$ cat src/rtl/abnormality_event_logger_if.sv
// Event record stream: head record plus valid/ready handshake.
// master = logger (valid, timestamp, warning, vector out; ready in).
interface abnormality_event_logger_if #(
  parameter int TS_WIDTH = 8
);
  logic                eventValid;
  logic                eventReady;
  logic [TS_WIDTH-1:0] eventTimestamp;
  logic [2:0]          eventWarning;
  logic [5:0]          eventVector;

  modport master (
    output eventValid,
    output eventTimestamp,
    output eventWarning,
    output eventVector,
    input  eventReady
  );

  modport slave (
    input  eventValid,
    input  eventTimestamp,
    input  eventWarning,
    input  eventVector,
    output eventReady
  );
endinterface

$ cat src/rtl/abnormality_event_logger.sv
// Timestamped abnormality/warning-escalation recorder with FWFT FIFO.
// Ports: clock, resetN, abnormalityVector/Warning, clearOverflow, evt stream, eventCount, overflow(Count).
module abnormality_event_logger #(
  parameter int DEPTH    = 8,
  parameter int TS_WIDTH = 8
) (
  input  logic                     clock,
  input  logic                     resetN,
  input  logic [5:0]               abnormalityVector,
  input  logic [2:0]               abnormalityWarning,
  input  logic                     clearOverflow,
  abnormality_event_logger_if.master evt,
  output logic [$clog2(DEPTH):0]   eventCount,
  output logic                     overflow,
  output logic [7:0]               overflowCount
);
  localparam int AW = $clog2(DEPTH);
  localparam int RW = TS_WIDTH + 9;

  logic [RW-1:0]       r_mem [DEPTH];
  logic [AW:0]         r_wptr;
  logic [AW:0]         r_rptr;
  logic [RW-1:0]       r_head;
  logic [5:0]          r_prevVector;
  logic [2:0]          r_prevWarning;
  logic [TS_WIDTH-1:0] r_ts;
  logic                r_overflow;
  logic [7:0]          r_ovfCount;

  logic          w_empty;
  logic          w_full;
  logic          w_trigger;
  logic          w_pop;
  logic          w_push;
  logic          w_drop;
  logic [RW-1:0] w_rec;
  logic [AW:0]   w_rptrNxt;
  logic [AW:0]   w_wptrNxt;
  logic [RW-1:0] w_headNxt;

  assign w_empty = (r_wptr == r_rptr);
  assign w_full  = (r_wptr[AW-1:0] == r_rptr[AW-1:0]) &&
                   (r_wptr[AW] != r_rptr[AW]);

  assign w_trigger = (|(abnormalityVector & ~r_prevVector)) ||
                     (abnormalityWarning > r_prevWarning);

  assign w_pop  = !w_empty && evt.eventReady;
  assign w_push = w_trigger && (!w_full || w_pop);
  assign w_drop = w_trigger && w_full && !w_pop;
  assign w_rec  = {r_ts, abnormalityWarning, abnormalityVector};

  assign w_rptrNxt = w_pop  ? r_rptr + 1'b1 : r_rptr;
  assign w_wptrNxt = w_push ? r_wptr + 1'b1 : r_wptr;

  // Head register holds the entry at the next read pointer; the
  // incoming record is bypassed when it lands in that very slot.
  // An empty FIFO keeps the last head visible.
  always_comb begin
    w_headNxt = r_head;
    if (w_rptrNxt != w_wptrNxt) begin
      if (w_push && (w_rptrNxt[AW-1:0] == r_wptr[AW-1:0]))
        w_headNxt = w_rec;
      else
        w_headNxt = r_mem[w_rptrNxt[AW-1:0]];
    end
  end

  always_ff @(posedge clock or negedge resetN) begin
    if (!resetN) begin
      for (int i = 0; i < DEPTH; i++)
        r_mem[i] <= '0;
      r_wptr        <= '0;
      r_rptr        <= '0;
      r_head        <= '0;
      r_prevVector  <= '0;
      r_prevWarning <= '0;
      r_ts          <= '0;
      r_overflow    <= 1'b0;
      r_ovfCount    <= '0;
    end else begin
      r_prevVector  <= abnormalityVector;
      r_prevWarning <= abnormalityWarning;
      r_ts          <= r_ts + 1'b1;
      if (w_push)
        r_mem[r_wptr[AW-1:0]] <= w_rec;
      r_wptr <= w_wptrNxt;
      r_rptr <= w_rptrNxt;
      r_head <= w_headNxt;
      if (clearOverflow) begin
        r_overflow <= 1'b0;
        r_ovfCount <= '0;
      end else if (w_drop) begin
        r_overflow <= 1'b1;
        if (r_ovfCount != 8'hFF)
          r_ovfCount <= r_ovfCount + 1'b1;
      end
    end
  end

  assign evt.eventValid     = !w_empty;
  assign evt.eventTimestamp = r_head[RW-1:9];
  assign evt.eventWarning   = r_head[8:6];
  assign evt.eventVector    = r_head[5:0];
  assign eventCount         = r_wptr - r_rptr;
  assign overflow           = r_overflow;
  assign overflowCount      = r_ovfCount;
endmodule

$ cat src/flat_wrapper.sv
// flat-port wrapper written by rule: the top's interface ports become plain ports
module abnormality_event_logger_flat 
#(
  parameter int DEPTH    = 8,
  parameter int TS_WIDTH = 8
)
  (clock, resetN, abnormalityVector, abnormalityWarning, clearOverflow, eventCount, overflow, overflowCount, evt_eventValid, evt_eventTimestamp, evt_eventWarning, evt_eventVector, evt_eventReady);
  abnormality_event_logger_if #(.TS_WIDTH(TS_WIDTH)) evt_i ();
  input  logic clock;
  input  logic resetN;
  input  logic [5:0] abnormalityVector;
  input  logic [2:0] abnormalityWarning;
  input  logic clearOverflow;
  output logic [$clog2(DEPTH):0] eventCount;
  output logic overflow;
  output logic [7:0] overflowCount;
  output wire logic [$bits(evt_i.eventValid)-1:0] evt_eventValid;
  output wire logic [$bits(evt_i.eventTimestamp)-1:0] evt_eventTimestamp;
  output wire logic [$bits(evt_i.eventWarning)-1:0] evt_eventWarning;
  output wire logic [$bits(evt_i.eventVector)-1:0] evt_eventVector;
  input wire logic [$bits(evt_i.eventReady)-1:0] evt_eventReady;
  assign evt_eventValid = evt_i.eventValid;
  assign evt_eventTimestamp = evt_i.eventTimestamp;
  assign evt_eventWarning = evt_i.eventWarning;
  assign evt_eventVector = evt_i.eventVector;
  assign evt_i.eventReady = evt_eventReady;
  abnormality_event_logger #(.DEPTH(DEPTH), .TS_WIDTH(TS_WIDTH)) u_core (.clock(clock), .resetN(resetN), .abnormalityVector(abnormalityVector), .abnormalityWarning(abnormalityWarning), .clearOverflow(clearOverflow), .evt(evt_i), .eventCount(eventCount), .overflow(overflow), .overflowCount(overflowCount));
endmodule
$ cat config.mk
export PLATFORM = asap7
export DESIGN_NAME = abnormality_event_logger_flat
export DESIGN_NICKNAME = d
export VERILOG_FILES = /design/src/rtl/abnormality_event_logger_if.sv /design/src/rtl/abnormality_event_logger.sv /design/src/flat_wrapper.sv
export SDC_FILE = /design/constraint.sdc
export NUM_CORES = 1
export LEC_CHECK = 0
export ABC_CLOCK_PERIOD_IN_PS = 464
export BUFFER_PORTS_ARGS = -buffer_cell BUFx4_ASAP7_75t_R
export CAP_MARGIN = 20
export CORE_ASPECT_RATIO = 1.4
export CORE_UTILIZATION = 45
export CORNER = TC
export CTS_CLUSTER_SIZE = 24
export DETAILED_ROUTE_END_ITERATION = 10
export GPL_TIMING_DRIVEN = 0
export MAX_ROUTING_LAYER = M5
export PLACE_DENSITY = 0.68
export SLEW_MARGIN = 10
export SYNTH_ARGS = -nofsm -noshare
export SYNTH_HDL_FRONTEND = slang
export SYNTH_SLANG_ARGS = --single-unit
$ cat constraint.sdc
# times in ps, capacitances in fF
create_clock -name clock -period 464 [get_ports clock]
set_clock_uncertainty 10 [all_clocks]
set_input_delay 23.2 -clock clock [delete_from_list [all_inputs] [get_ports clock]]
set_output_delay 23.2 -clock clock [all_outputs]
set_load 5 [all_outputs]
After elaboration in Yosys (flattened, before gate mapping)

Index checks and enable logic that the tools add are counted.

Word-level logic and storage cells: 65
Bits in registers: 187

Add/sub/neg operators: 5
Bitwise gates (word level): 4
Order comparisons: 4
Eq/ne operators: 6
Reduce and logical (&&, ||, !) cells: 16
Multiplexer cells: 14

Operators by type and width:

| kind                                                                 | count |
|---|---|
| 136-bit bitwise mux                                                  | 1 |
| 17-bit 2-to-1 mux                                                    | 4 |
| 17-bit binary-select mux with 3-bit select                           | 1 |
| 17-bit demux with 3-bit select                                       | 1 |
| 8-bit 2-to-1 mux                                                     | 3 |
| 8-bit by 1-bit adder with 8-bit output, second input constant        | 2 |
| 4-bit by 1-bit adder with 4-bit output, second input constant        | 2 |
| 4-bit >= comparator, second input constant                           | 2 |
| 4-bit 2-to-1 mux                                                     | 2 |
| 8-bit inequality test, second input constant                         | 1 |
| 3-bit inverter with 4-bit output                                     | 2 |
| 1-bit logical AND                                                    | 7 |
| 6-bit bitwise AND                                                    | 1 |
| 3-bit equality test                                                  | 2 |
| 6-bit inverter                                                       | 1 |
| 6-bit OR reduction                                                   | 1 |
| 4-bit equality test                                                  | 1 |
| 4-bit by 1-bit < comparator with 1-bit output, second input constant | 1 |
| 4-bit inequality test                                                | 1 |
| 2-bit nonzero test                                                   | 2 |
| 4-bit subtractor                                                     | 1 |
| 3-bit greater-than comparator                                        | 1 |
| 1-bit zero test                                                      | 3 |
| 1-bit logical OR                                                     | 2 |
| other kinds (3)                                                      | 4 |

Depth between registers and ports, before layout

Gate-level depths: netlist of run 1.

Word-level depth: 9
Mapped depth: 13

Worst setup path after synthesis of run 1

Ideal clock, no wire load.

Kind: flip-flop to flip-flop
Start: reg u_core.r_wptr[0]
End: reg u_core.r_head[10]
Arrival time: 397.3 ps
Data required time: 435.2 ps
Cell stages (with the launch flop): 13
Path slack: 37.9 ps
Setup time: 18.8 ps
Path through: DFFASRHQNx1 > XNOR2x2 > INVx2 > OR5x1 > BUFx2 > AND3x2 > BUFx6f > OA21x2 > OR4x1 > BUFx6f > NOR2x2 > BUFx6f > OA21x2

Word-level cells in the longest chain between the ends: 9

RTL lines:

| element                                                | RTL line                       | text |
|---|---|---|
| from (decl)                                            | abnormality_event_logger.sv:21 | `logic [AW:0] r_wptr;` |
| from (signal assigned)                                 | abnormality_event_logger.sv:87 | `r_wptr <= w_wptrNxt;` |
| 4-bit equality test                                    | abnormality_event_logger.sv:41 | `assign w_empty = (r_wptr == r_rptr);` |
| 1-bit zero test                                        | abnormality_event_logger.sv:48 | `assign w_pop = !w_empty && evt.eventReady;` |
| 1-bit logical AND                                      | abnormality_event_logger.sv:48 |  |
| 4-bit 2-to-1 mux                                       | abnormality_event_logger.sv:53 | `assign w_rptrNxt = w_pop ? r_rptr + 1'b1 : r_rptr;` |
| 3-bit inverter with 4-bit output (implied by the code) | abnormality_event_logger.sv:65 | `w_headNxt = r_mem[w_rptrNxt[AW-1:0]];` |
| 17-bit binary-select mux with 3-bit select             | abnormality_event_logger.sv:65 |  |
| 17-bit 2-to-1 mux (implied by the code) (2 in series)  | abnormality_event_logger.sv:65 |  |
| 17-bit 2-to-1 mux                                      | abnormality_event_logger.sv:62 | `if (w_push && (w_rptrNxt[AW-1:0] == r_wptr[AW-1:0]))` |
| to (signal assigned)                                   | abnormality_event_logger.sv:89 | `r_head <= w_headNxt;` |
| to (decl)                                              | abnormality_event_logger.sv:23 | `logic [RW-1:0] r_head;` |

Several ways; a longest one is shown, not always the timed one. The select of a mux whose other input is x is not followed.
A chain may end at the register's enable or synchronous reset.

Final worst setup path of run 1

Start: reg u_core.r_rptr[0]
End: reg u_core.r_head[12]

Word-level cells in the longest chain between the ends: 9

RTL lines:

| element                                                                                        | RTL line                       | text |
|---|---|---|
| from (decl)                                                                                    | abnormality_event_logger.sv:22 | `logic [AW:0] r_rptr;` |
| from (signal assigned)                                                                         | abnormality_event_logger.sv:88 | `r_rptr <= w_rptrNxt;` |
| parallel branches: the longest is 3 deep, another holds 4-bit by 1-bit adder with 4-bit output | -                              |  |
| 4-bit 2-to-1 mux *                                                                             | abnormality_event_logger.sv:53 |  |
| net u_core.w_rptrNxt[0]                                                                        | abnormality_event_logger.sv:37 | `logic [AW:0] w_rptrNxt;` |
| 3-bit inverter with 4-bit output (implied by the code)                                         | abnormality_event_logger.sv:65 |  |
| 17-bit binary-select mux with 3-bit select                                                     | abnormality_event_logger.sv:65 |  |
| 17-bit 2-to-1 mux (implied by the code) (2 in series)                                          | abnormality_event_logger.sv:65 |  |
| 17-bit 2-to-1 mux                                                                              | abnormality_event_logger.sv:62 |  |

Mark *: on every way through the listed nets, which the timed path passes. The select of a mux whose other input is x is not followed.

==> qor.log, run 1 <==
INFO  status         status=completed
INFO  drt            detail_route.drc_violations=0
INFO  synth          ys.flop_type=DFFASRHQNx1
INFO  timing         hold_violations=0
INFO  power_and_ir_drop pint=1.91mW
INFO  die            design.core.area=326squm
INFO  drt            antenna_left=0
INFO  critical_path  crit_path_top_delay_cell=DFFASRHQNx1
INFO  synth          ys_warn_count=1
INFO  power_and_ir_drop pwr-share-seq=0.290
INFO  final_layout   synth_to_layout_area_growth=19.5%
INFO  timing         final_critical_path_setup_slack=7.30ps
INFO  synth          cell_taking_the_most_area_after_synthesis=DFFASRHQNx1
INFO  placed_design  gp_congestion=0.635
INFO  cts            clock_latency_reported_for_the_late_side_of_the_worst_skew_pair=81ps
INFO  critical_path  cp_cell_sequence=XNOR2x2 > AND4x2 > OA21x2 > BUFx2 > NOR2x2 > BUFx3 > BUFx3 > AOI211x1 > OR4x1 > AO21x1 > OA21x2
INFO  global_route   gr-total-overflow=0
INFO  placed_design  placed_cell_area=166squm
INFO  global_route   wire_length_of_the_first_global_routing_pass=5290microns
INFO  synth          synth.top_cell.area_share=0.478
INFO  power_and_ir_drop p_comb_frac=0.558
INFO  die            dieHeight=23.5microns
INFO  critical_path  worstPathMaxFanout=10
INFO  global_route   vias_in_the_first_global_route=9499
INFO  critical_path  worst_ep_arrival_time=517ps
INFO  critical_path  criticalPathCategory=flop to flop
INFO  drt            viasPerCell=7.12
INFO  die            die_area=408squm
INFO  power_and_ir_drop total_power=3.13mW
INFO  synth          synthesis.area=148squm
INFO  power_and_ir_drop power.leakage=125nW
INFO  final_layout   layout-drive-gt1-share=0.330
INFO  cts            clk_pin_slew=13ps
INFO  cts            cts_made_buffers=17
INFO  die            initial_utilization=0.455
INFO  timing         tightestPinTransition=203ps
INFO  power_and_ir_drop clockPowerShare=0.152
INFO  cts            count_of_h_tree_levels_built_during_cts=4
INFO  drt            routed_wirelength=3450microns
INFO  worst_hold_path hold_path.class=input pin to flop
INFO  die            fp-row-count=79
INFO  synth          synth.ff_latch_count=187
INFO  global_route   pin_count_of_the_biggest_net_entering_global_routing=72
INFO  final_layout   num-nets-final=1316
INFO  die            ios=44
INFO  timing         slew_viol_final=0
INFO  power_and_ir_drop swShare=0.392
INFO  run            cap_violations=0
INFO  final_layout   layout.cells.most_common_list=DFFASRHQNx1, TIEHIx1, BUFx2
INFO  synth          post_synth.cell_area_avg=0.149squm
INFO  critical_path  critPathMaxStageDelay=70ps
INFO  synth          synthesized_netlist_cell_count=997
INFO  power_and_ir_drop power_density=17700mW/mm^2
INFO  placed_design  dp_slack=-7.66ps
INFO  critical_path  crit_path_end_kind=flop
INFO  final_layout   antenna_cells=0
INFO  cts            tritoncts_clock_tree=built
INFO  timing         fmaxAchievable=2190MHz
INFO  cts            root_buffer_selected_by_cts=BUFx8
INFO  timing         relSlewSlack=0.366
INFO  drt            drt_first_iter_violations=154
INFO  drt            drtPass1Iterations=6
INFO  synth          post_synthesis_sequential_area_ratio=0.478
INFO  timing         final.min_clock_period=457ps
INFO  timing         timing.final.crit_share=0.984
INFO  synth          synth_area_leaders=DFFASRHQNx1, OA21x2, AOI211x1
INFO  power_and_ir_drop total_switching_power=1.23mW
INFO  placed_design  portBuffers=43
INFO  drt            routed_len_inst=2.35microns
INFO  critical_path  cp_data_required_time=524ps
INFO  placed_design  dp_hpwl=2470microns
INFO  die            die_width=17.3microns
INFO  power_and_ir_drop vdd_ir_drop_max=8.81mV
INFO  critical_path  wp_buf_inv=3
INFO  critical_path  cp-start-kind=flop
INFO  critical_path  critPathTopFamily=compound AO/OA/AOI/OAI gates
INFO  drt            routed-via-count=10480
INFO  final_layout   final_cell_area=177squm
INFO  synth          synth.distinct_cells=44
INFO  cts            number_of_sinks_driven_by_the_clock_tree=187
INFO  global_route   grtUsageTotal=0.135
INFO  timing         setup-violations-final=0
INFO  cts            clock_tree.buffer_depth=2
INFO  synth          postSynth.asyncResetShare=1.00
==> synth_stat cells, types with 2 or more instances <==
cell type	number
NOR2x1	78
BUFx3	9
AND2x2	60
OAI21x1	3
BUFx6f	7
AOI211x1	52
FAx1	2
AOI21x1	42
OR2x2	7
AND4x1	3
AO22x1	3
NOR2x2	2
DFFASRHQNx1	187
INVx1	90
OR5x1	3
BUFx4f	2
OA21x2	100
OA211x2	21
OR3x1	50
OR4x1	25
NAND2x1	35
AND3x1	21
AO21x1	93
BUFx2	68
XNOR2x2	9
XOR2x2	7
==> sequential cells by signal (all words and copies together), names as in the netlist <==
register and cells:
u_core.overflowCount 8, u_core.r_head 17, u_core.r_rptr 4, u_core.overflow 1, u_core.r_wptr 4, u_core.r_prevWarning 3, u_core.r_ts 8, u_core.r_mem 136
u_core.r_prevVector 6
==> power groups by stage <==
| stage | registers, mW | clock network, mW | logic, mW |
|---|---|---|---|
| after global routing | 0.920 | 0.493 | 1.82 |
| after global placement | 0.922 | 0 | 1.69 |
| final | 0.908 | 0.475 | 1.75 |
| after floorplan | 0.905 | 0 | 1.41 |
| after detailed placement | 0.922 | 0 | 1.70 |
| after CTS | 0.909 | 0.478 | 1.72 |
==> layer usage <==
layer | wire length, microns | up-vias | global-route usage
M2 | 1170 | 6058 | 0.225
M5 | 93 | 0 | 0.0282
M7 | 0 | - | -
M3 | 1940 | 561 | 0.234
M1 | - | 3784 | -
M4 | 245 | 77 | 0.0151
M6 | 0 | 0 | -
==> worst register-to-register path: stages (launching register included) <==
cell	delay, ps
DFFASRHQNx1	70
XNOR2x2	46
AND4x2	27
OA21x2	26
BUFx2	34
NOR2x2	30
BUFx3	35
BUFx3	36
AOI211x1	39
OR4x1	47
AO21x1	24
OA21x2	23
==> worst paths after layout <==
kind / startpoint / to / slack [ps] / cells past startpoint
min: abnormalityWarning[2] / u_core.r_prevWarning[2]$_DFF_PN0_ / 11 / 5
min in group asynchronous: resetN / u_core.r_mem[131]$_DFFE_PN0P_ / 15 / 6
max reg2reg: u_core.r_rptr[0]$_DFF_PN0_ / u_core.r_head[12]$_DFFE_PN0P_ / 7 / 11
max in group asynchronous: resetN / u_core.overflowCount[3]$_DFFE_PN0P_ / 317 / 7
min reg2reg: u_core.r_ts[0]$_DFF_PN0_ / u_core.r_ts[0]$_DFF_PN0_ / 47 / 0
max: u_core.r_rptr[0]$_DFF_PN0_ / u_core.r_head[12]$_DFFE_PN0P_ / 7 / 11
==> cell type report <==
cell class | count | area [sq um]
buffer | 87 | 7.32
multi-input combinational | 629 | 66.0
clock buffer | 26 | 6.30
timing repair buffer | 100 | 9.52
inverter | 92 | 4.07
tap | 158 | 4.61
fill | 1673 | 149
sequential | 187 | 70.9
tie | 187 | 8.18
clock inverter | 5 | 0.423
==> cell families (layout without fill, tap and decap cells) <==
| kind of cell | Yosys count | count (layout) | synth area share |
|---|---|---|---|
| DFF | 187 | 187 | 0.478 |
| AOI/OAI and AO/OA | 319 | 319 | 0.246 |
| adders and majority gates | 3 | 3 | 0.00363 |
| other | 1 | 187 | 0.000295 |
| and+or+nand+nor | 290 | 290 | 0.177 |
| xor gates and xnor gates | 17 | 17 | 0.0185 |
| buffers and inverters | 180 | 310 | 0.0771 |
==> what timing repair did <==
action	4_1_cts	5_1_grt
hold buffers	45	0
endpoints found under the setup margin	17	15
setup buffers	3	7
gates resized for setup	0	1
endpoints found under the hold margin	141	0
pin swaps	0	3
==> metrics by stage <==
stage,util,hold slack [ps],instances,TNS (ps)
finish,0.544,11.0,1471,0
CTS,0.542,5.53,1464,0
global route,0.544,6.42,1471,-0.747
floorplan,-,-7.96,1183,0
global placement,0.508,26.5,1384,-12.5
detailed placement,0.511,21.8,1386,-16.6
No activity file was read; power rests on OpenSTA's default activity.
==> inputs of run 2 (changes only) <==
==> constraint.sdc (replaced) <==
# times in ps, capacitances in fF
create_clock -name clock -period 464 [get_ports clock]
set_clock_uncertainty 10 [all_clocks]
set_input_delay 46.4 -clock clock [delete_from_list [all_inputs] [get_ports clock]]
set_output_delay 46.4 -clock clock [all_outputs]
set_load 5 [all_outputs]
==> run 2 against run 1 <==
  * First-iteration DRC count grew 25%
  * Wire length shrank 0.90%
  * Clock-buffer cell count is the same
  * Flip-flop and latch count is the same
  * Die area is the same
  * Sequential share of layout area grew 0.23 points
  * Global-route usage shrank 0.068 points
  * Core utilization shrank 0.31 points
  * Critical endpoint unchanged
  * Largest power group unchanged
  * Highest routed layer unchanged
==> qor.log, run 2 (synthesis gave the netlist of run 1 again) <==
INFO  final_layout   layout-drive-gt1-share=0.323 [was 0.330]
INFO  die            die_width=17.3microns [unchanged]
INFO  placed_design  gp_congestion=0.635 [unchanged]
INFO  die            ios=44 [unchanged]
INFO  timing         timing.final.crit_share=0.987 [was 0.984]
INFO  critical_path  critPathMaxStageDelay=71ps [was 70 ps]
INFO  final_layout   final_cell_area=176squm [was 177 sq um]
INFO  final_layout   largest-register=u_core.r_mem [unchanged]
INFO  cts            number_of_sinks_driven_by_the_clock_tree=187 [unchanged]
INFO  cts            tritoncts_clock_tree=built [unchanged]
INFO  critical_path  cp_cell_sequence=XNOR2x2 > AND4x2 > OA21x2 > BUFx2 > NOR2x2 > BUFx3 > BUFx3 > AOI211x1 > OR4x1 > AO21x1 > OA21x2 [unchanged]
INFO  timing         final_critical_path_setup_slack=5.81ps [was 7.30 ps]
INFO  die            design.core.area=326squm [unchanged]
INFO  power_and_ir_drop pint=1.90mW [was 1.91 mW]
INFO  die            dieHeight=23.5microns [unchanged]
INFO  power_and_ir_drop power_density=17700mW/mm^2 [about the same]
INFO  critical_path  cp_data_required_time=524ps [about the same]
INFO  timing         worst_hold_slack=3.43ps [was 11.0 ps]
INFO  power_and_ir_drop total_power=3.13mW [about the same]
INFO  drt            antenna_left=0 [unchanged]
INFO  final_layout   layout.cells.most_common_list=DFFASRHQNx1, TIEHIx1, BUFx2 [unchanged]
INFO  cts            count_of_h_tree_levels_built_during_cts=4 [unchanged]
INFO  final_layout   multi_input_area=66.0squm [unchanged]
INFO  placed_design  dp_slack=-18.3ps [was -7.66 ps]
INFO  timing         timing.setup.tns=0ps [unchanged]
INFO  placed_design  dp_hpwl=2470microns [unchanged]
INFO  timing         relSlewSlack=0.366 [about the same]
INFO  final_layout   fill_cells=1672 [was 1673]
INFO  drt            drtPass1Iterations=4 [was 6]
INFO  drt            detail_route.drc_violations=0 [unchanged]
INFO  cts            cts_made_buffers=17 [unchanged]
INFO  power_and_ir_drop swShare=0.391 [was 0.392]
INFO  global_route   gr-total-overflow=0 [unchanged]
INFO  timing         tightestPinTransition=203ps [about the same]
INFO  global_route   pin_count_of_the_biggest_net_entering_global_routing=72 [unchanged]
INFO  drt            drt_first_iter_violations=193 [was 154]
INFO  power_and_ir_drop total_switching_power=1.22mW [was 1.23 mW]
INFO  critical_path  cp-start-kind=flop [unchanged]
INFO  drt            routed-via-count=10348 [was 10480]
INFO  critical_path  criticalPathCategory=flop to flop [unchanged]
INFO  power_and_ir_drop vdd_ir_drop_max=8.86mV [was 8.81 mV]
INFO  critical_path  worstPathMaxFanout=10 [unchanged]
INFO  final_layout   antenna_cells=0 [unchanged]
INFO  placed_design  placed_cell_area=166squm [unchanged]
INFO  drt            routed_len_inst=2.35microns [about the same]
INFO  cts            root_buffer_selected_by_cts=BUFx8 [unchanged]
INFO  critical_path  crit_path_top_delay_cell=DFFASRHQNx1 [unchanged]
INFO  final_layout   num-nets-final=1302 [was 1316]
INFO  global_route   wire_length_of_the_first_global_routing_pass=5260microns [was 5290 microns]
INFO  cts            clock_tree.buffer_depth=2 [unchanged]
INFO  global_route   vias_in_the_first_global_route=9424 [was 9499]
INFO  status         status=completed [unchanged]
INFO  final_layout   layout_top_registers=u_core.r_mem: 136 flops, u_core.r_head: 17 flops [unchanged]
INFO  final_layout   ff_latch_area=70.9squm [unchanged]
INFO  power_and_ir_drop clockPowerShare=0.151 [was 0.152]
INFO  die            initial_utilization=0.455 [unchanged]
INFO  timing         hold_violations=0 [unchanged]
INFO  cts            clock_latency_reported_for_the_late_side_of_the_worst_skew_pair=81ps [about the same]
INFO  power_and_ir_drop power.leakage=124nW [was 125 nW]
INFO  placed_design  portBuffers=43 [unchanged]
INFO  critical_path  worst_ep_arrival_time=518ps [was 517 ps]
INFO  worst_hold_path hold_path.class=input pin to async pin [was input pin to flop]
INFO  power_and_ir_drop p_comb_frac=0.558 [about the same]
INFO  timing         final.min_clock_period=458ps [was 457 ps]
INFO  drt            viasPerCell=7.10 [was 7.12]
INFO  timing         slew_viol_final=0 [unchanged]
INFO  timing         setup-violations-final=0 [unchanged]
INFO  global_route   grtUsageTotal=0.135 [about the same]
INFO  die            fp-row-count=79 [unchanged]
INFO  drt            routed_wirelength=3420microns [was 3450 microns]
INFO  final_layout   synth_to_layout_area_growth=18.8% [was 19.5%]
INFO  timing         fmaxAchievable=2180MHz [was 2190 MHz]
INFO  run            cap_violations=0 [unchanged]
INFO  power_and_ir_drop pwr-share-seq=0.290 [about the same]
INFO  die            die_area=408squm [unchanged]
INFO  critical_path  crit_path_end_kind=flop [unchanged]
INFO  cts            clk_pin_slew=14ps [was 13 ps]
INFO  final_layout   largest_reg_flops=136 [unchanged]
==> run 2: cell type report <==
type | instances | share of cell area
tie | 187 | 0.0464
inverter | 92 | 0.0231
clock inverter | 5 | 0.00240
tap | 158 | 0.0261
multi-input combinational | 629 | 0.375
buffer | 87 | 0.0415
timing repair buffer | 86 | 0.0482
clock buffer | 26 | 0.0357
sequential | 187 | 0.402
==> run 2: worst max-delay path: cells and delay by family (launching register included) <==
| kind | cells | cell delay (ps) |
|---|---|---|
| buffers and inverters | 3 | 104 |
| and+or+nand+nor | 3 | 101 |
| xor gates and xnor gates | 1 | 46 |
| AOI/OAI and AO/OA | 4 | 108 |
| DFF | 1 | 71 |
==> run 2: stage by stage <==
stage | std cells | utilization
finish | 1457 | 0.541
global route | 1457 | 0.541
CTS | 1450 | 0.539
detailed placement | 1386 | 0.511
global placement | 1384 | 0.508
floorplan | 1183 | -
==> run 2: power by group through the flow <==
stage	sequential (mW)	clock, mW	combinational, mW
6_report	0.908	0.473	1.75
5_1_grt	0.920	0.493	1.82
3_5_place_dp	0.922	0	1.70
3_3_place_gp	0.922	0	1.69
4_1_cts	0.909	0.478	1.72
2_1_floorplan	0.905	0	1.41
==> run 2: routing by layer <==
metal	vias up	wire length, microns	track usage
M1	3756	-	-
M2	5973	1170	0.224
M3	559	1920	0.233
M4	60	240	0.0149
M5	0	89	0.0282
M6	0	0	-
M7	-	0	-
==> run 2: repair_timing <==
action / CTS / global route
gates resized for setup: 0 / 1
endpoints found under the hold margin: 70 / 0
hold buffers: 31 / 0
pin swaps: 0 / 3
setup buffers: 3 / 7
endpoints found under the setup margin: 17 / 15
==> run 2: worst paths after layout <==
kind	depth (start not counted)	start	endpoint	slack, ps
min reg2reg	0	u_core.r_ts[0]$_DFF_PN0_	u_core.r_ts[0]$_DFF_PN0_	47
max in group asynchronous	5	resetN	u_core.overflowCount[3]$_DFFE_PN0P_	344
max	11	u_core.r_rptr[0]$_DFF_PN0_	u_core.r_head[12]$_DFFE_PN0P_	6
min	4	resetN	u_core.r_mem[131]$_DFFE_PN0P_	3
max reg2reg	11	u_core.r_rptr[0]$_DFF_PN0_	u_core.r_head[12]$_DFFE_PN0P_	6
min in group clock	4	clearOverflow	u_core.overflow$_DFFE_PN0P_	8
==> inputs of run 3 (changes only) <==
--- a/config.mk
+++ b/config.mk
@@ -5,6 +5,7 @@
 export SDC_FILE = /design/constraint.sdc
 export NUM_CORES = 1
 export LEC_CHECK = 0
+export ABC_AREA = 1
 export ABC_CLOCK_PERIOD_IN_PS = 464
 export BUFFER_PORTS_ARGS = -buffer_cell BUFx4_ASAP7_75t_R
 export CAP_MARGIN = 20
==> run 3 against run 2 <==
  * Non-clock buffer count fell by 9
  * Core utilization increased by 0.12 points
  * Power rose by 21%
  * Combinational power increased by 33%
  * Area after synthesis up 6.8%
  * First-iteration DRC count fell by 12%
  * Critical path depth increased by 1
  * Die area grew 6.1%
  * Worst hold slack better by 3.2 ps
  * Fmax up 1.4%
  * Synthesized cell count is 7.8% higher
  * Critical path type unchanged
  * Largest power group unchanged
==> qor.log, run 3 <==
INFO  global_route   pin_count_of_the_biggest_net_entering_global_routing=75 [was 72]
INFO  power_and_ir_drop pwr-share-seq=0.247 [was 0.290]
INFO  timing         relSlewSlack=0.273 [was 0.366]
INFO  critical_path  critPathMostFrequentCell=NAND2x1
INFO  timing         worst_hold_slack=6.68ps [was 3.43 ps]
INFO  critical_path  cp-start-kind=flop [unchanged]
INFO  timing         fmaxAchievable=2210MHz [was 2180 MHz]
INFO  cts            count_of_h_tree_levels_built_during_cts=4 [unchanged]
INFO  power_and_ir_drop total_switching_power=1.76mW [was 1.22 mW]
INFO  synth          synth_area_leaders=DFFASRHQNx1, NOR2x1, NAND2x1 [was DFFASRHQNx1, OA21x2, AOI211x1]
INFO  synth          synthesis.area=158squm [was 148 sq um]
INFO  power_and_ir_drop p_comb_frac=0.615 [was 0.558]
INFO  power_and_ir_drop pint=2.04mW [was 1.90 mW]
INFO  synth          cell_taking_the_most_area_after_synthesis=DFFASRHQNx1 [unchanged]
INFO  drt            viasPerCell=6.80 [was 7.10]
INFO  die            dieHeight=24.2microns [was 23.5 microns]
INFO  timing         timing.final.crit_share=0.974 [was 0.987]
INFO  final_layout   largest-register=u_core.r_mem [unchanged]
INFO  critical_path  worst_ep_arrival_time=500ps [was 518 ps]
INFO  die            die_area=432squm [was 408 sq um]
INFO  global_route   vias_in_the_first_global_route=9616 [was 9424]
INFO  cts            number_of_sinks_driven_by_the_clock_tree=187 [unchanged]
INFO  power_and_ir_drop clockPowerShare=0.138 [was 0.151]
INFO  drt            routed_len_inst=2.23microns [was 2.35 microns]
INFO  power_and_ir_drop swShare=0.463 [was 0.391]
INFO  placed_design  placed_cell_area=177squm [was 166 sq um]
INFO  placed_design  portBuffers=43 [unchanged]
INFO  die            ios=44 [unchanged]
INFO  cts            cts_made_buffers=17 [unchanged]
INFO  global_route   wire_length_of_the_first_global_routing_pass=5380microns [was 5260 microns]
INFO  cts            clock_tree.buffer_depth=2 [unchanged]
INFO  critical_path  cp_data_required_time=512ps [was 524 ps]
INFO  placed_design  dp_hpwl=2450microns [was 2470 microns]
INFO  synth          synth.top_cell.area_share=0.447 [was 0.478]
INFO  power_and_ir_drop power.leakage=126nW [was 124 nW]
INFO  critical_path  worst_setup_path_endpoint=u_core.r_mem[46]$_DFFE_PN0P_ [was u_core.r_head[12]$_DFFE_PN0P_]
INFO  drt            routed-via-count=10451 [was 10348]
INFO  drt            antenna_left=0 [unchanged]
INFO  final_layout   largest_reg_flops=136 [unchanged]
INFO  critical_path  cp_cell_sequence=BUFx2 > XOR2x2 > NOR2x1 > NAND2x1 > NOR2x2 > NOR2x2 > NAND2x1 > OR3x1 > BUFx2 > BUFx3 > NAND2x1 > OA21x2 [was XNOR2x2 > AND4x2 > OA21x2 > BUFx2 > NOR2x2 > BUFx3 > BUFx3 > AOI211x1 > OR4x1 > AO21x1 > OA21x2]
INFO  critical_path  criticalPathCategory=flop to flop [unchanged]
INFO  synth          ys_warn_count=1 [unchanged]
INFO  power_and_ir_drop total_power=3.79mW [was 3.13 mW]
INFO  critical_path  crit_path_end_kind=flop [unchanged]
INFO  timing         setup-violations-final=0 [unchanged]
INFO  critical_path  critPathMaxStageDelay=69ps [was 71 ps]
INFO  synth          ys.flop_type=DFFASRHQNx1 [unchanged]
INFO  final_layout   synth_to_layout_area_growth=18.4% [was 18.8%]
INFO  drt            routed_wirelength=3420microns [about the same]
INFO  timing         final.min_clock_period=452ps [was 458 ps]
INFO  synth          postSynth.asyncResetShare=1.00 [unchanged]
INFO  synth          post_synthesis_sequential_area_ratio=0.447 [was 0.478]
INFO  final_layout   layout-drive-gt1-share=0.263 [was 0.323]
INFO  synth          synthesized_netlist_cell_count=1075 [was 997]
INFO  placed_design  gp_congestion=0.618 [was 0.635]
INFO  die            fp-row-count=81 [was 79]
INFO  drt            drt_first_iter_violations=169 [was 193]
INFO  final_layout   final_cell_area=188squm [was 176 sq um]
INFO  final_layout   layout_top_registers=u_core.r_mem: 136 flops, u_core.r_head: 17 flops [unchanged]
INFO  synth          netlist_top_cells_count=DFFASRHQNx1, NOR2x1, NAND2x1, OA21x2, AOI21x1 [was DFFASRHQNx1, OA21x2, AO21x1, INVx1, NOR2x1]
INFO  critical_path  rr_worst_depth=12 [was 11]
INFO  cts            clk_pin_slew=14ps [about the same]
INFO  cts            root_buffer_selected_by_cts=BUFx8 [unchanged]
INFO  critical_path  worstPathMaxFanout=10 [unchanged]
INFO  final_layout   antenna_cells=0 [unchanged]
INFO  die            design.core.area=346squm [was 326 sq um]
INFO  critical_path  setup.reg_to_reg.worst_slack=12ps [was 6 ps]
INFO  critical_path  r2r_end=u_core.r_mem[46]$_DFFE_PN0P_ [was u_core.r_head[12]$_DFFE_PN0P_]
INFO  timing         slew_viol_final=0 [unchanged]
INFO  timing         tightestPinTransition=233ps [was 203 ps]
INFO  power_and_ir_drop vdd_ir_drop_max=15.3mV [was 8.86 mV]
INFO  final_layout   num-nets-final=1379 [was 1302]
INFO  die            die_width=17.9microns [was 17.3 microns]
INFO  synth          synth.distinct_cells=28 [was 44]
INFO  cts            tritoncts_clock_tree=built [unchanged]
INFO  final_layout   layout.cells.most_common_list=DFFASRHQNx1, TIEHIx1, NOR2x1 [was DFFASRHQNx1, TIEHIx1, BUFx2]
INFO  timing         hold_violations=0 [unchanged]
INFO  final_layout   fill_cells=1815 [was 1672]
INFO  critical_path  cp-startpoint=u_core.r_rptr[2]$_DFF_PN0_ [was u_core.r_rptr[0]$_DFF_PN0_]
INFO  drt            drtPass1Iterations=4 [unchanged]
INFO  drt            detail_route.drc_violations=0 [unchanged]
INFO  synth          post-synth-top-count-cell=DFFASRHQNx1 [unchanged]
INFO  run            cap_violations=0 [unchanged]
INFO  status         status=completed [unchanged]
INFO  timing         grt_setup_unrepaired=true
INFO  worst_hold_path hold_path.class=input pin to async pin [unchanged]
INFO  critical_path  crit_path_top_delay_cell=DFFASRHQNx1 [unchanged]
INFO  die            initial_utilization=0.458 [was 0.455]
INFO  power_and_ir_drop power_density=20200mW/mm^2 [was 17700 mW/mm^2]
INFO  global_route   grtUsageTotal=0.129 [was 0.135]
INFO  cts            clock_latency_reported_for_the_late_side_of_the_worst_skew_pair=84ps [was 81 ps]
INFO  synth          synth.ff_latch_count=187 [unchanged]
INFO  global_route   gr-total-overflow=0 [unchanged]
INFO  critical_path  worst_r2r_startpoint=u_core.r_rptr[2]$_DFF_PN0_ [was u_core.r_rptr[0]$_DFF_PN0_]
INFO  synth          post_synth.cell_area_avg=0.147squm [was 0.149 sq um]
-- run 3: cell types whose count changed after synthesis, moves of 34 or more --
cell	before	now
AOI21x1	42	94
AOI211x1	52	2
OAI21x1	3	93
NAND2x1	35	152
NOR2x1	78	156
NOR3x1	1	35
AO21x1	93	20
AND2x2	60	3
OR3x1	50	10
-- run 3: logic make-up (layout without fill, tap and decap cells) --
family,Yosys count,after routing,synth area share
AO/OA/AOI/OAI,334,334,0.231
XOR/XNOR,25,25,0.0253
adder cells (fa/ha/maj),2,2,0.00258
buffers and inverters,144,259,0.0586
flip-flops,187,187,0.447
other,1,187,0.000276
AND/OR/NAND/NOR,382,382,0.235
-- run 3: how the worst min path moves through the flow --
stage                                from                           endpoint  slack, ps  cells past startpoint
global route                       resetN   u_core.r_prevVector[4]$_DFF_PN0_          4                      4
global placement    abnormalityWarning[0]  u_core.r_prevWarning[0]$_DFF_PN0_         50                      1
CTS                                resetN         u_core.r_wptr[3]$_DFF_PN0_          6                      4
finish                             resetN   u_core.r_prevVector[4]$_DFF_PN0_          7                      4
detailed placement                 resetN      u_core.r_mem[103]$_DFFE_PN0P_         47                      1
floorplan                          resetN        u_core.overflow$_DFFE_PN0P_         15                      0
-- run 3: cell type report --
class / count / area (sq um) / share of cell area
Tap cell: 162 / 4.72 / 0.0252
Multi-Input combinational cell: 743 / 78.3 / 0.417
Buffer: 80 / 6.71 / 0.0358
Tie cell: 187 / 8.18 / 0.0436
Clock inverter: 2 / 0.146 / 0.000777
Clock buffer: 29 / 7.48 / 0.0399
Sequential cell: 187 / 70.9 / 0.378
Timing Repair Buffer: 84 / 8.25 / 0.0440
Inverter: 64 / 2.90 / 0.0155
-- run 3: critical path, delay by kind of cell, from the launching register on --
| kind | cells | cell delay (ps) |
|---|---|---|
| XOR/XNOR | 1 | 40 |
| buffers and inverters | 3 | 108 |
| AO/OA/AOI/OAI | 1 | 23 |
| AND/OR/NAND/NOR | 7 | 174 |
| flip-flops | 1 | 69 |
-- run 3: what timing repair did --
| action | CTS | global route |
|---|---|---|
| hold buffers | 32 | 0 |
| resized for setup | 8 | 10 |
| pin swaps | 5 | 1 |
| cloned | 0 | 0 |
| setup buffers | 6 | 1 |
| endpoints found under the hold margin | 62 | 0 |
| setup endpoints to repair | 42 | 77 |
-- run 3: power groups by stage --
stage | logic [mW] | registers, mW | clock network [mW]
6_report | 2.33 | 0.938 | 0.524
5_1_grt | 2.44 | 0.950 | 0.543
4_1_cts | 2.33 | 0.939 | 0.529
3_5_place_dp | 2.28 | 0.947 | 0
3_3_place_gp | 2.26 | 0.948 | 0
2_1_floorplan | 1.95 | 0.933 | 0
-- run 3: routing by layer --
metal / routed length (microns) / vias to the layer above / global-route usage
M4: 211 / 32 / 0.0151
M7: 0 / - / -
M5: 41 / 0 / 0.0188
M1: - / 3875 / -
M3: 1900 / 451 / 0.220
M6: 0 / 0 / -
M2: 1270 / 6093 / 0.227
-- run 3: stage by stage --
step                      setup TNS (ps)  instances  setup slack, ps  utilization
final                                  0       1538             12.2        0.542
after global routing              -0.697       1538           -0.697        0.542
after CTS                              0       1537            0.688        0.541
after detailed placement            -620       1468            -47.4        0.510
after global placement              -594       1466            -45.6        0.508
after floorplan                        0       1261             13.6            -
